## src/rtl/rvx_board_pkg.sv

```systemverilog
// Shared board-level definitions: time constants, debounce sizing helper and
// the per-channel debounce FSM state type.
package rvx_board_pkg;

  localparam int US_PER_S = 1000000;

  typedef enum logic {
    DEBOUNCE_STABLE   = 1'b0,
    DEBOUNCE_COUNTING = 1'b1
  } debounce_state_t;

  // Clock cycles a level must hold before it is accepted; never less than one.
  function automatic int debounce_cycles(input int clock_frequency, input int debounce_time_us);
    int cycles;
    cycles = clock_frequency / US_PER_S * debounce_time_us;
    return (cycles < 1) ? 1 : cycles;
  endfunction

endpackage

```

## src/rtl/debounce_channel.sv

```systemverilog
// One debounce channel: two-flop synchroniser, stability counter FSM and,
// when BUTTON_DEBOUNCER_EDGES_EN is defined, registered rise/fall pulses.
module debounce_channel
  import rvx_board_pkg::*;
#(
  parameter int   DEBOUNCE_CYCLES = 1,
  parameter int   COUNTER_WIDTH   = 1,
  parameter logic RESET_LEVEL     = 1'b0
) (
  input  logic            clock,
  input  logic            reset_n,
  input  logic            i_raw,
  output logic            o_debounced,
  output logic            o_rise_pulse,
  output logic            o_fall_pulse,
  output debounce_state_t o_state
);

  localparam logic [COUNTER_WIDTH-1:0] LAST_COUNT = COUNTER_WIDTH'(DEBOUNCE_CYCLES - 1);

  logic                     r_sync1;
  logic                     r_sync2;
  logic                     r_debounced;
  logic [COUNTER_WIDTH-1:0] r_count;
  debounce_state_t          r_state;
  logic                     w_mismatch;

  assign w_mismatch = r_sync2 ^ r_debounced;

  always_ff @(posedge clock or negedge reset_n) begin
    if (!reset_n) begin
      r_sync1     <= RESET_LEVEL;
      r_sync2     <= RESET_LEVEL;
      r_debounced <= RESET_LEVEL;
      r_count     <= '0;
      r_state     <= DEBOUNCE_STABLE;
    end else begin
      r_sync1 <= i_raw;
      r_sync2 <= r_sync1;
      unique case (r_state)
        DEBOUNCE_STABLE: begin
          if (w_mismatch) begin
            // A one-cycle qualification accepts the new level immediately.
            if (r_count == LAST_COUNT) begin
              r_debounced <= ~r_debounced;
            end else begin
              r_count <= r_count + 1'b1;
              r_state <= DEBOUNCE_COUNTING;
            end
          end
        end
        DEBOUNCE_COUNTING: begin
          if (!w_mismatch) begin
            r_count <= '0;
            r_state <= DEBOUNCE_STABLE;
          end else if (r_count == LAST_COUNT) begin
            r_debounced <= ~r_debounced;
            r_count     <= '0;
            r_state     <= DEBOUNCE_STABLE;
          end else begin
            r_count <= r_count + 1'b1;
          end
        end
        default: begin
          r_count <= '0;
          r_state <= DEBOUNCE_STABLE;
        end
      endcase
    end
  end

`ifdef BUTTON_DEBOUNCER_EDGES_EN
  logic r_debounced_d;
  logic r_rise_pulse;
  logic r_fall_pulse;

  // The delayed copy resets to the same level as the output, so reset release
  // can never look like an edge.
  always_ff @(posedge clock or negedge reset_n) begin
    if (!reset_n) begin
      r_debounced_d <= RESET_LEVEL;
      r_rise_pulse  <= 1'b0;
      r_fall_pulse  <= 1'b0;
    end else begin
      r_debounced_d <= r_debounced;
      r_rise_pulse  <= r_debounced & ~r_debounced_d;
      r_fall_pulse  <= ~r_debounced & r_debounced_d;
    end
  end

  assign o_rise_pulse = r_rise_pulse;
  assign o_fall_pulse = r_fall_pulse;
`else
  assign o_rise_pulse = 1'b0;
  assign o_fall_pulse = 1'b0;
`endif

  assign o_debounced = r_debounced;
  assign o_state     = r_state;

endmodule

```

## src/rtl/button_debouncer.sv

```systemverilog
// Multi-channel push-button/switch conditioner: one debounce_channel per input.
// Edge pulses are present only when BUTTON_DEBOUNCER_EDGES_EN is defined.
module button_debouncer
  import rvx_board_pkg::*;
#(
  parameter int   NUM_INPUTS       = 1,
  parameter int   CLOCK_FREQUENCY  = 12000000,
  parameter int   DEBOUNCE_TIME_US = 10000,
  parameter logic RESET_LEVEL      = 1'b0
) (
  input  logic                  clock,
  input  logic                  reset_n,
  input  logic [NUM_INPUTS-1:0] raw_input,
  output logic [NUM_INPUTS-1:0] debounced,
  output logic [NUM_INPUTS-1:0] rise_pulse,
  output logic [NUM_INPUTS-1:0] fall_pulse,
  output logic [NUM_INPUTS-1:0] debug_state
);

  localparam int DEBOUNCE_CYCLES = debounce_cycles(CLOCK_FREQUENCY, DEBOUNCE_TIME_US);
  localparam int COUNTER_WIDTH   = $clog2(DEBOUNCE_CYCLES + 1);

  debounce_state_t w_state [NUM_INPUTS];

  for (genvar g = 0; g < NUM_INPUTS; g++) begin : g_channel
    debounce_channel #(
      .DEBOUNCE_CYCLES (DEBOUNCE_CYCLES),
      .COUNTER_WIDTH   (COUNTER_WIDTH),
      .RESET_LEVEL     (RESET_LEVEL)
    ) u_channel (
      .clock        (clock),
      .reset_n      (reset_n),
      .i_raw        (raw_input[g]),
      .o_debounced  (debounced[g]),
      .o_rise_pulse (rise_pulse[g]),
      .o_fall_pulse (fall_pulse[g]),
      .o_state      (w_state[g])
    );

    // One bit per channel: high while that channel is qualifying a new level.
    assign debug_state[g] = (w_state[g] == DEBOUNCE_COUNTING);
  end

endmodule
```

## config.mk

```make
export PLATFORM = ihp-sg13g2
export DESIGN_NAME = button_debouncer
export DESIGN_NICKNAME = d
export VERILOG_FILES = /design/src/rtl/rvx_board_pkg.sv /design/src/rtl/debounce_channel.sv /design/src/rtl/button_debouncer.sv
export SDC_FILE = /design/constraint.sdc
export NUM_CORES = 1
export LEC_CHECK = 0
export BUFFER_PORTS_ARGS = -buffer_cell sg13g2_buf_2
export CORE_AREA = 24 24 87 90
export DETAILED_ROUTE_END_ITERATION = 6
export DIE_AREA = 0 0 111 114
export GPL_ROUTABILITY_DRIVEN = 0
export PLACE_DENSITY = 0.76
export SYNTH_ARGS = -nofsm -noshare
export SYNTH_HDL_FRONTEND = slang
export SYNTH_SLANG_ARGS = --single-unit
```

## constraint.sdc

```tcl
create_clock -name clock -period 1.25 [get_ports clock]
set_input_delay 0.0625 -clock clock [delete_from_list [all_inputs] [get_ports clock]]
set_output_delay 0.0625 -clock clock [all_outputs]
set_load 0.01 [all_outputs]
```

==> results of run 1 <==
Yosys cell counts:
cell type and count:
nand2_1 11, nor4_1 2, or3_1 1, xnor2_1 2, or2_1 1, a21oi_2 1, buf_8 1, inv_1 6
mux2_1 2, nor2_1 7, nor4_2 2, a221oi_1 1, dfrbpq_1 21, xor2_1 1, nand3_1 12, nand2b_1 3
tielo 1, a22oi_1 5, and2_1 3, buf_4 1, nor3_1 6, nand3b_1 1, buf_1 4, a21oi_1 7
o21ai_1 19, a21o_1 2, and3_1 1, nand4_1 5
layout make-up:
| type | count | area, µm² | share of cell area |
|---|---|---|---|
| multi-input cells | 95 | 939.9 | 0.4098 |
| flip-flops and latches | 21 | 1034 | 0.4510 |
| clock inverters | 3 | 16.33 | 0.007120 |
| inverters | 6 | 32.66 | 0.01424 |
| clock buffers | 5 | 45.36 | 0.01978 |
| tie cells | 2 | 14.52 | 0.006329 |
| repair buffers | 26 | 210.5 | 0.09177 |
flip-flops by register name, indices dropped and copies added (netlist names):
| register | flops |
|---|---|
| g_channel.u_channel.r_count | 17 |
| g_channel.u_channel.o_debounced | 1 |
| g_channel.u_channel.o_state | 1 |
| g_channel.u_channel.r_sync1 | 1 |
| g_channel.u_channel.r_sync2 | 1 |
layout by cell type, fill, tap and decap left out, drive strengths merged:
master / instances
nand3: 12
nor3: 6
dfrbpq: 21
xor2: 1
nand2b: 3
o21ai: 19
buf: 30
a21o: 2
nand3b: 1
dlygate4sd3: 1
nor2: 7
tielo: 2
mux2: 2
a221oi: 1
and3: 1
nor4: 4
or3: 1
nand2: 11
and2: 3
a21oi: 8
nand4: 5
inv: 9
or2: 1
a22oi: 5
xnor2: 2
worst max path at each step:
stage / startpoint / end / slack [ns] / cells after the start
2_1_floorplan: g_channel[0].u_channel.r_count[0] / g_channel[0].u_channel.r_count[13] / 0.1 / 7
3_3_place_gp: g_channel[0].u_channel.r_count[6] / g_channel[0].u_channel.r_count[13] / 0.05 / 5
3_5_place_dp: g_channel[0].u_channel.r_count[1] / g_channel[0].u_channel.r_count[12] / 0.07 / 7
4_1_cts: g_channel[0].u_channel.r_count[3] / g_channel[0].u_channel.r_count[4] / 0.05 / 6
5_1_grt: g_channel[0].u_channel.r_count[6] / g_channel[0].u_channel.r_count[10] / -0.04 / 5
6_report: g_channel[0].u_channel.r_count[15] / g_channel[0].u_channel.r_count[12] / 0.07 / 5
layer usage:
layer | vias to the layer above | GRT usage
Metal5 | - | 0
Metal4 | 0 | 0
Metal3 | 43 | 0.06877
Metal2 | 490 | 0.1091
Metal1 | 539 | -
critical path, cell delays in order (launching register included):
cell	delay [ns]
dfrbpq_1	0.24
nand3_1	0.12
nor3_1	0.26
nand2_1	0.25
a22oi_1	0.12
o21ai_1	0.06
kinds of logic after synthesis:
kind of cell	count (synthesis)	synth area share
other cells	1	0.003497
buf+inv	12	0.04808
xor+xnor	3	0.02098
compound gates	35	0.1660
simple gates	55	0.2483
mux	2	0.01748
flops	21	0.4957
where the power goes:
part,switching (µW),internal [µW]
combinational,49.7,26.1
sequential,18.7,940
clock,152,87.3
metrics by stage:
stage / power, µW / instance area [µm²] / setup TNS (ns) / utilization / hold slack (ns)
floorplan: 1013 / 2083 / 0 / - / 0.09473
global placement: 1034 / 2170 / 0 / 0.5706 / 0.1566
detailed placement: 1040 / 2170 / 0 / 0.5706 / 0.1549
CTS: 1270 / 2248 / 0 / 0.5911 / 0.08596
global route: 1317 / 2293 / -0.1087 / 0.6031 / 0.07540
finish: 1273 / 2293 / 0 / 0.6031 / 0.08846
repair_timing:
| item | CTS | global route |
|---|---|---|
| setup endpoints to repair | 0 | 14 |
| setup buffers | 0 | 5 |
| hold buffers | 1 | 0 |
| gates resized for setup | 0 | 4 |
| hold endpoints to repair | 1 | 0 |
==> results.txt, run 1 <==
# fillers - 198
I/O Buffers - 4
chip width - 111 µm
H-tree depth - 2
pins over their fanout limit - 0
Metal4 Wirelength - 200 µm
largest net degree at the start of global routing - 9
initial antenna violation count - 0
r2r endpoint - g_channel[0].u_channel.r_count[12]
nets - 160
cts bufs inserted - 5
latest clock arrival within the worst-skew pair - 0.20 ns
Die Span Y - 114 µm
startpoint class of the critical path - flip-flop
Slew Limit Fails - 0
DRT Metal2 WL - 1784 µm
Worst Setup Path Type - flip-flop to flip-flop
number of max-cap violations - 0
DR WL Metal3 - 1665 µm
Worst EP arrival - 1.25 ns
mapped cell area - 2076 µm²
Max Clock Freq - 849.5 MHz
DRT Wirelength - 3649 µm
dpl cells - 144
r2r setup slk - 0.07 ns
initial core utilization - 0.5458
DR vias - 1072
first-pass GRT wire length - 6048 µm
FP Rows - 16
Final Skew - 0.008265 ns
post-route clock period utilization - 0.9417
P&R area growth vs syn - 10.49%
Worst Tran Pin Value - 0.2900 ns
Worst Hold Class - primary input to asynchronous set/reset pin
Synth cell types - 28
Worst-path clk slew - 0.07 ns
Post-DRT Antenna Nets - 0
initial DRC count - 116
average size of a mapped cell - 16.09 µm²
Cell Pwr Density - 555.2 nW/µm²
status - finished, final reports clean
final setup margin - 0.07284 ns
FF+latch count, synth - 21
Antenna Cells - 0
fin cells - 158
GR Overflow Total - 0
CTS sink cnt - 21
worst r2r src - g_channel[0].u_channel.r_count[15]
Place WS - 0.07254 ns
hpwl dp - 2740 µm
relative slew slack - 0.8844
Syn Inst Count - 129
cell taking the most area after synthesis - dfrbpq_1
YS warnings - 1
share of the synthesized area in the top cell type - 0.4957
CP max FO - 4
vias in the first global route - 1022
VDD IR-drop max - 2.641 mV
num ports - 7
Worst R2R Path Depth - 5
unrepaired setup endpoints after global routing - yes
fin crit period - 1.177 ns
Post-route DRC - 0
leak pwr - 0.1043 µW
Final Hold Viols - 0
routed vias/inst - 6.785
die footprint - 12650 µm²
WL/cell - 23.09 µm
tap cells - 0
core footprint - 3803 µm²
root buf cell - buf_2
GRT Overall Usage - 0.04314
critical path endpoint category - flip-flop
drt first pass iters - 4
Clock Path Buffers - 2
layout cell share with drive strength beyond 1 - 0.1139
Required @ worst endpoint - 1.33 ns
final setup fails - 0
Area contributors post-synth - dfrbpq_1, o21ai_1, nand3_1
DR top layer - Metal4
CTS tree - built
sequential fraction of the synthesis area - 0.4957
Note: power is estimated with default switching activity, not from simulation.
==> run 2, diff against run 1 <==
--- a/config.mk
+++ b/config.mk
@@ -10,7 +10,7 @@
 export DETAILED_ROUTE_END_ITERATION = 6
 export DIE_AREA = 0 0 111 114
 export GPL_ROUTABILITY_DRIVEN = 0
-export PLACE_DENSITY = 0.76
+export PLACE_DENSITY = 0.82
 export SYNTH_ARGS = -nofsm -noshare
 export SYNTH_HDL_FRONTEND = slang
 export SYNTH_SLANG_ARGS = --single-unit
==> results.txt, run 2 (same netlist as run 1, synthesis figures left out) <==
CTS sink cnt - 21 (unchanged)
Biggest register - g_channel.u_channel.r_count
num ports - 7 (unchanged)
fin cells - 165 (+4.4%)
vias in the first global route - 1033 (+1.1%)
Worst-path clk slew - 0.06 ns (about the same)
initial core utilization - 0.5458 (unchanged)
commonest non-fill, non-tap cell in the layout - buf_1
nets - 167 (+4.4%)
Cell Pwr Density - 535.8 nW/µm² (-3.5%)
core footprint - 3803 µm² (unchanged)
Multi-input gate area - 974.3 µm² (+3.7%)
hpwl dp - 2953 µm (+7.8%)
status - finished, final reports clean
Max Clock Freq - 839.3 MHz (-1.2%)
Final Hold Viols - 0 (unchanged)
dpl cells - 145 (+0.69%)
commonest non-fill, non-tap cells in the layout - buf_1, o21ai_1, dfrbpq_1
H-tree depth - 2 (unchanged)
largest stage delay on the critical path - 0.22 ns (-0.04 ns)
leak pwr - 0.09554 µW (-8.4%)
layout cell share with drive strength beyond 1 - 0.1576 (+0.04365)
root buf cell - buf_2
startpoint class of the critical path - flip-flop
Largest register FFs - 17 (unchanged)
cts bufs inserted - 5 (unchanged)
drt first pass iters - 4 (unchanged)
Worst Setup Path Type - flip-flop to flip-flop
I/O Buffers - 4 (unchanged)
CTS tree - built
Die Span Y - 114 µm (unchanged)
overall power - 1280 µW (+0.56%)
first-pass GRT wire length - 6285 µm (+3.9%)
FP Rows - 16 (unchanged)
FF+latch area - 1036 µm² (+0.18%)
number of max-cap violations - 0 (unchanged)
pins over their fanout limit - 0 (unchanged)
DR vias - 1128 (+5.2%)
routed vias/inst - 6.836 (+0.76%)
chip width - 111 µm (unchanged)
P&R area growth vs syn - 15.12%
final setup fails - 0 (unchanged)
Post-DRT Antenna Nets - 0 (unchanged)
GRT Overall Usage - 0.04462 (+0.001479)
Clock Path Buffers - 2 (unchanged)
GR Overflow Total - 0 (unchanged)
die footprint - 12650 µm² (unchanged)
Slew Limit Fails - 0 (unchanged)
Antenna Cells - 0 (unchanged)
Required @ worst endpoint - 1.33 ns (about the same)
most used cell, CP - o21ai_1
VDD IR-drop max - 5.650 mV (+110%)
Worst Tran Pin Value - 0.3056 ns (+0.01564 ns)
# fillers - 205 (+3.5%)
latest clock arrival within the worst-skew pair - 0.19 ns (about the same)
CP max-delay cell - nor4_2
Final Skew - 0.0007565 ns (-0.007509 ns)
post-route clock period utilization - 0.9531 (+0.01140)
initial antenna violation count - 0 (unchanged)
largest net degree at the start of global routing - 9 (unchanged)
Worst EP arrival - 1.27 ns (+0.02 ns)
initial DRC count - 133 (+15%)
critical path endpoint category - flip-flop
Worst Hold Class - primary input to asynchronous set/reset pin
fin crit period - 1.191 ns (+0.01425 ns)
WL/cell - 24.39 µm (+5.6%)
relative slew slack - 0.8781 (-0.006239)
Post-route DRC - 0 (unchanged)
tap cells - 0 (unchanged)
DRT Wirelength - 4024 µm (+10%)
crit-path cells - nand3_1 -> buf_2 -> nor4_2 -> buf_1 -> a221oi_1 -> o21ai_1 -> o21ai_1
CP max FO - 6 (+2)
[run 2: worst max-delay path, delay by kind of cell (launching register included)]
family | cells | cell delay (ns)
flip-flops | 1 | 0.21
buffers and inverters | 2 | 0.27
AND/OR/NAND/NOR | 2 | 0.35
AO/OA/AOI/OAI | 3 | 0.25
[run 2: cell type report]
cell class,instances,share of cell area
flip-flops and latches,21,0.4336
multi-input cells,95,0.4077
tie cells,2,0.006074
inverters,6,0.01367
clock inverters,3,0.006834
clock buffers,5,0.01898
repair buffers,33,0.1131
[run 2: routing by layer]
layer	routed length (µm)	share of wire	global-route usage	vias up
Metal1	-	-	-	548
Metal2	2010	0.50	0.1211	510
Metal3	1634	0.41	0.06422	70
Metal4	380	0.094	0.001157	0
Metal5	0	0	0	-
[run 2: repair_timing]
| item | CTS | global route |
|---|---|---|
| endpoints found under the hold margin | 1 | 0 |
| gates resized for setup | 0 | 13 |
| endpoints found under the setup margin | 2 | 14 |
| pin swaps | 2 | 3 |
| hold buffers | 1 | 0 |
| setup buffers | 1 | 10 |
[run 2: power breakdown]
part / switching, µW / internal, µW / total (µW)
Sequential: 19.1 / 940 / 959
Combinational: 54.5 / 32.8 / 87.2
Clock: 147 / 87.2 / 234
Total: 220 / 1060 / 1280
[run 2: worst paths after layout]
kind / slack [ns] / startpoint / depth (start not counted) / end
worst max-delay path: 0.06 / g_channel[0].u_channel.r_count[2] / 7 / g_channel[0].u_channel.r_count[14]
worst min-delay path: 0.09 / reset_n / 1 / g_channel[0].u_channel.r_count[2]
worst max register to register: 0.06 / g_channel[0].u_channel.r_count[2] / 7 / g_channel[0].u_channel.r_count[14]
worst min register to register: 0.20 / g_channel[0].u_channel.r_sync1 / 0 / g_channel[0].u_channel.r_sync2
max in group asynchronous: 0.87 / reset_n / 2 / g_channel[0].u_channel.r_count[14]
min in group clock: 0.20 / g_channel[0].u_channel.r_sync1 / 0 / g_channel[0].u_channel.r_sync2
[run 2: per-stage QoR]
| stage | TNS [ns] | worst slack [ns] | hold slack (ns) | instance area (µm²) | util |
|---|---|---|---|---|---|
| floorplan | 0 | 0.09659 | 0.09473 | 2083 | - |
| global placement | 0 | 0.07201 | 0.1539 | 2175 | 0.5720 |
| CTS | 0 | 0.006416 | 0.09811 | 2268 | 0.5964 |
| finish | 0 | 0.05859 | 0.09347 | 2390 | 0.6283 |
| global route | -0.01747 | -0.01027 | 0.07997 | 2390 | 0.6283 |
| detailed placement | 0 | 0.01724 | 0.1540 | 2175 | 0.5720 |
==> run 3, diff against run 2 <==
--- a/config.mk
+++ b/config.mk
@@ -5,12 +5,14 @@
 export SDC_FILE = /design/constraint.sdc
 export NUM_CORES = 1
 export LEC_CHECK = 0
+export ABC_AREA = 1
 export BUFFER_PORTS_ARGS = -buffer_cell sg13g2_buf_2
 export CORE_AREA = 24 24 87 90
 export DETAILED_ROUTE_END_ITERATION = 6
 export DIE_AREA = 0 0 111 114
 export GPL_ROUTABILITY_DRIVEN = 0
-export PLACE_DENSITY = 0.82
+export PLACE_DENSITY = 0.79
 export SYNTH_ARGS = -nofsm -noshare
 export SYNTH_HDL_FRONTEND = slang
 export SYNTH_SLANG_ARGS = --single-unit
+export TNS_END_PERCENT = 20
==> results.txt, run 3 <==
status - finished, final reports clean
dpl cells - 140 (-3.4%)
fin cells - 162 (-1.8%)
# fillers - 198 (-3.4%)
gr busiest metal - Metal2
P&R area growth vs syn - 19.27%
share of the synthesized area in the top cell type - 0.5279 (+0.03226)
top cells by count, synth - dfrbpq_1, inv_1, a21oi_1, nor2_1, nand2_1
layout cell share with drive strength beyond 1 - 0.3086 (+0.1511)
WL/cell - 20.88 µm (-14%)
Syn Inst Count - 124 (-3.9%)
GR Overflow Total - 0 (unchanged)
relative slew slack - 0.9019 (+0.02380)
hpwl dp - 2365 µm (-20%)
sequential fraction of the synthesis area - 0.5279 (+0.03226)
largest net degree at the start of global routing - 9 (unchanged)
post-route clock period utilization - 0.9989 (+0.04578)
leak pwr - 0.1041 µW (+9.0%)
critical path endpoint category - flip-flop
Placed Area - 2076 µm² (-4.6%)
cts bufs inserted - 5 (unchanged)
Required @ worst endpoint - 1.34 ns (about the same)
Final Skew - 0.007716 ns (+0.006959 ns)
H-tree depth - 2 (unchanged)
mapped cell area - 1949 µm² (-6.1%)
CTS tree - built
Die Span Y - 114 µm (unchanged)
first-pass GRT wire length - 5256 µm (-16%)
Antenna Cells - 0 (unchanged)
ys flop type - dfrbpq_1
FP Rows - 16 (unchanged)
Worst Setup Path Type - flip-flop to flip-flop
I/O Buffers - 4 (unchanged)
Slew Limit Fails - 0 (unchanged)
initial core utilization - 0.5124 (-0.03340)
final setup margin - 0.001360 ns (-0.05723 ns)
initial DRC count - 78 (-41%)
latest clock arrival within the worst-skew pair - 0.20 ns (about the same)
Post-route DRC - 0 (unchanged)
cell taking the most area after synthesis - dfrbpq_1
Synth cell types - 24 (-14%)
DRT Wirelength - 3382 µm (-16%)
chip width - 111 µm (unchanged)
die footprint - 12650 µm² (unchanged)
GRT Overall Usage - 0.03796 (-0.006656)
pins over their fanout limit - 0 (unchanged)
Metal2 Usage GRT - 0.09333 (-0.02777)
Metal3 Use GR - 0.05911 (-0.005115)
Worst EP arrival - 1.34 ns (+0.07 ns)
DR vias - 955 (-15%)
average size of a mapped cell - 15.72 µm² (-2.3%)
commonest non-fill, non-tap cell in the layout - buf_1
number of max-cap violations - 0 (unchanged)
Place WS - -0.007373 ns (-0.02461 ns)
routed vias/inst - 5.895 (-14%)
core footprint - 3803 µm² (unchanged)
Worst Tran Pin Value - 0.2459 ns (-0.05968 ns)
FF+latch count, synth - 21 (unchanged)
final setup fails - 0 (unchanged)
Worst Hold Class - primary input to asynchronous set/reset pin
root buf cell - buf_2
Biggest register - g_channel.u_channel.r_count
Max Clock Freq - 800.9 MHz (-4.6%)
tap cells - 0 (unchanged)
Area contributors post-synth - dfrbpq_1, a21oi_1, nor2_2
Largest register FFs - 17 (unchanged)
Metal4 GRT Util - 0.004628 (+0.003471)
Fin Hold WS - 0.07758 ns (-0.01589 ns)
fin crit period - 1.249 ns (+0.05723 ns)
Worst-path clk slew - 0.06 ns (about the same)
VDD IR-drop max - 3.617 mV (-36%)
unrepaired setup endpoints after global routing - yes
commonest non-fill, non-tap cells in the layout - buf_1, inv_1, dfrbpq_1
Post-DRT Antenna Nets - 0 (unchanged)
Final Hold Viols - 0 (unchanged)
Clock Path Buffers - 2 (unchanged)
nets - 164 (-1.8%)
post-route cell area - 2324 µm² (-2.7%)
Cell Pwr Density - 557.5 nW/µm² (+4.0%)
CTS sink cnt - 21 (unchanged)
startpoint class of the critical path - flip-flop
CP max FO - 4 (-2)
drt first pass iters - 4 (unchanged)
most common cell in the synthesized netlist - dfrbpq_1
YS warnings - 1 (unchanged)
num ports - 7 (unchanged)
initial antenna violation count - 0 (unchanged)
vias in the first global route - 934 (-9.6%)
==> run 3: changes by cell type after synthesis, moves of 4 or more <==
cell and change:
a21oi_1 +4, a22oi_1 -5, inv_1 +11, nand2_2 +6
nand3_1 -8, nor2_1 +4, nor2_2 +9, o21ai_1 -15
==> run 3: layout make-up <==
type | instances | area, µm² | share of cell area
inverters | 19 | 112.5 | 0.04840
flip-flops and latches | 21 | 1041 | 0.4481
tie cells | 2 | 14.52 | 0.006245
clock buffers | 5 | 45.36 | 0.01952
clock inverters | 3 | 16.33 | 0.007026
repair buffers | 31 | 270.3 | 0.1163
multi-input cells | 81 | 823.7 | 0.3544
==> run 3: per-layer routing <==
layer | wire length (µm) | up-vias
Metal1 | - | 493
Metal2 | 1698 | 423
Metal3 | 1453 | 37
Metal4 | 228 | 2
Metal5 | 1 | -
==> run 3: metrics by stage <==
stage / util / TNS [ns] / power [µW]
2_1_floorplan: - / 0 / 1017
3_3_place_gp: 0.5458 / 0 / 1043
3_5_place_dp: 0.5458 / -0.01265 / 1048
4_1_cts: 0.5682 / 0 / 1275
5_1_grt: 0.6112 / -0.8037 / 1339
6_report: 0.6112 / 0 / 1296
==> run 3: logic make-up (layout without fill, tap and decap cells) <==
kind of cell	Yosys count	in the layout	share of synthesized area
other	1	2	0.003724
XOR/XNOR	1	1	0.007449
multiplexers	1	1	0.009311
AO/OA/AOI/OAI	18	18	0.09125
flip-flops	21	21	0.5279
AND/OR/NAND/NOR	61	61	0.2961
buffers and inverters	21	58	0.06425
==> run 3: final timing paths <==
check | startpoint | end | slack, ns | depth (start not counted)
min | reset_n | g_channel[0].u_channel.o_debounced | 0.08 | 1
max in group asynchronous | reset_n | g_channel[0].u_channel.r_count[6] | 0.86 | 2
max | g_channel[0].u_channel.r_count[0] | g_channel[0].u_channel.r_count[14] | 0.001 | 11
max reg2reg | g_channel[0].u_channel.r_count[0] | g_channel[0].u_channel.r_count[14] | 0.001 | 11
min reg2reg | g_channel[0].u_channel.r_sync1 | g_channel[0].u_channel.r_sync2 | 0.21 | 0
min in group clock | g_channel[0].u_channel.r_sync1 | g_channel[0].u_channel.r_sync2 | 0.21 | 0
==> run 3: where the power goes <==
group          internal (µW)  switching (µW)  total, µW
clock                   87.1             145        232
sequential               947            16.9        964
combinational           40.1            59.7       99.9
total                   1070             222       1300
==> run 3: worst max-delay path: stages (launching register included) <==
cell,delay [ns]
dfrbpq_2,0.21
nand2_2,0.09
inv_2,0.04
nand4_1,0.16
nor2_2,0.10
nand4_1,0.10
buf_2,0.12
nor2_2,0.07
nand2_2,0.06
nor2_2,0.08
buf_1,0.09
nor3_2,0.03
==> run 3: repair_timing <==
item                       4_1_cts  5_1_grt
hold endpoints to repair         1        0
hold buffers                     1        0
setup endpoints to repair        3       16
pin swaps                        2       10
setup buffers                    1       12
resized for setup                0       20
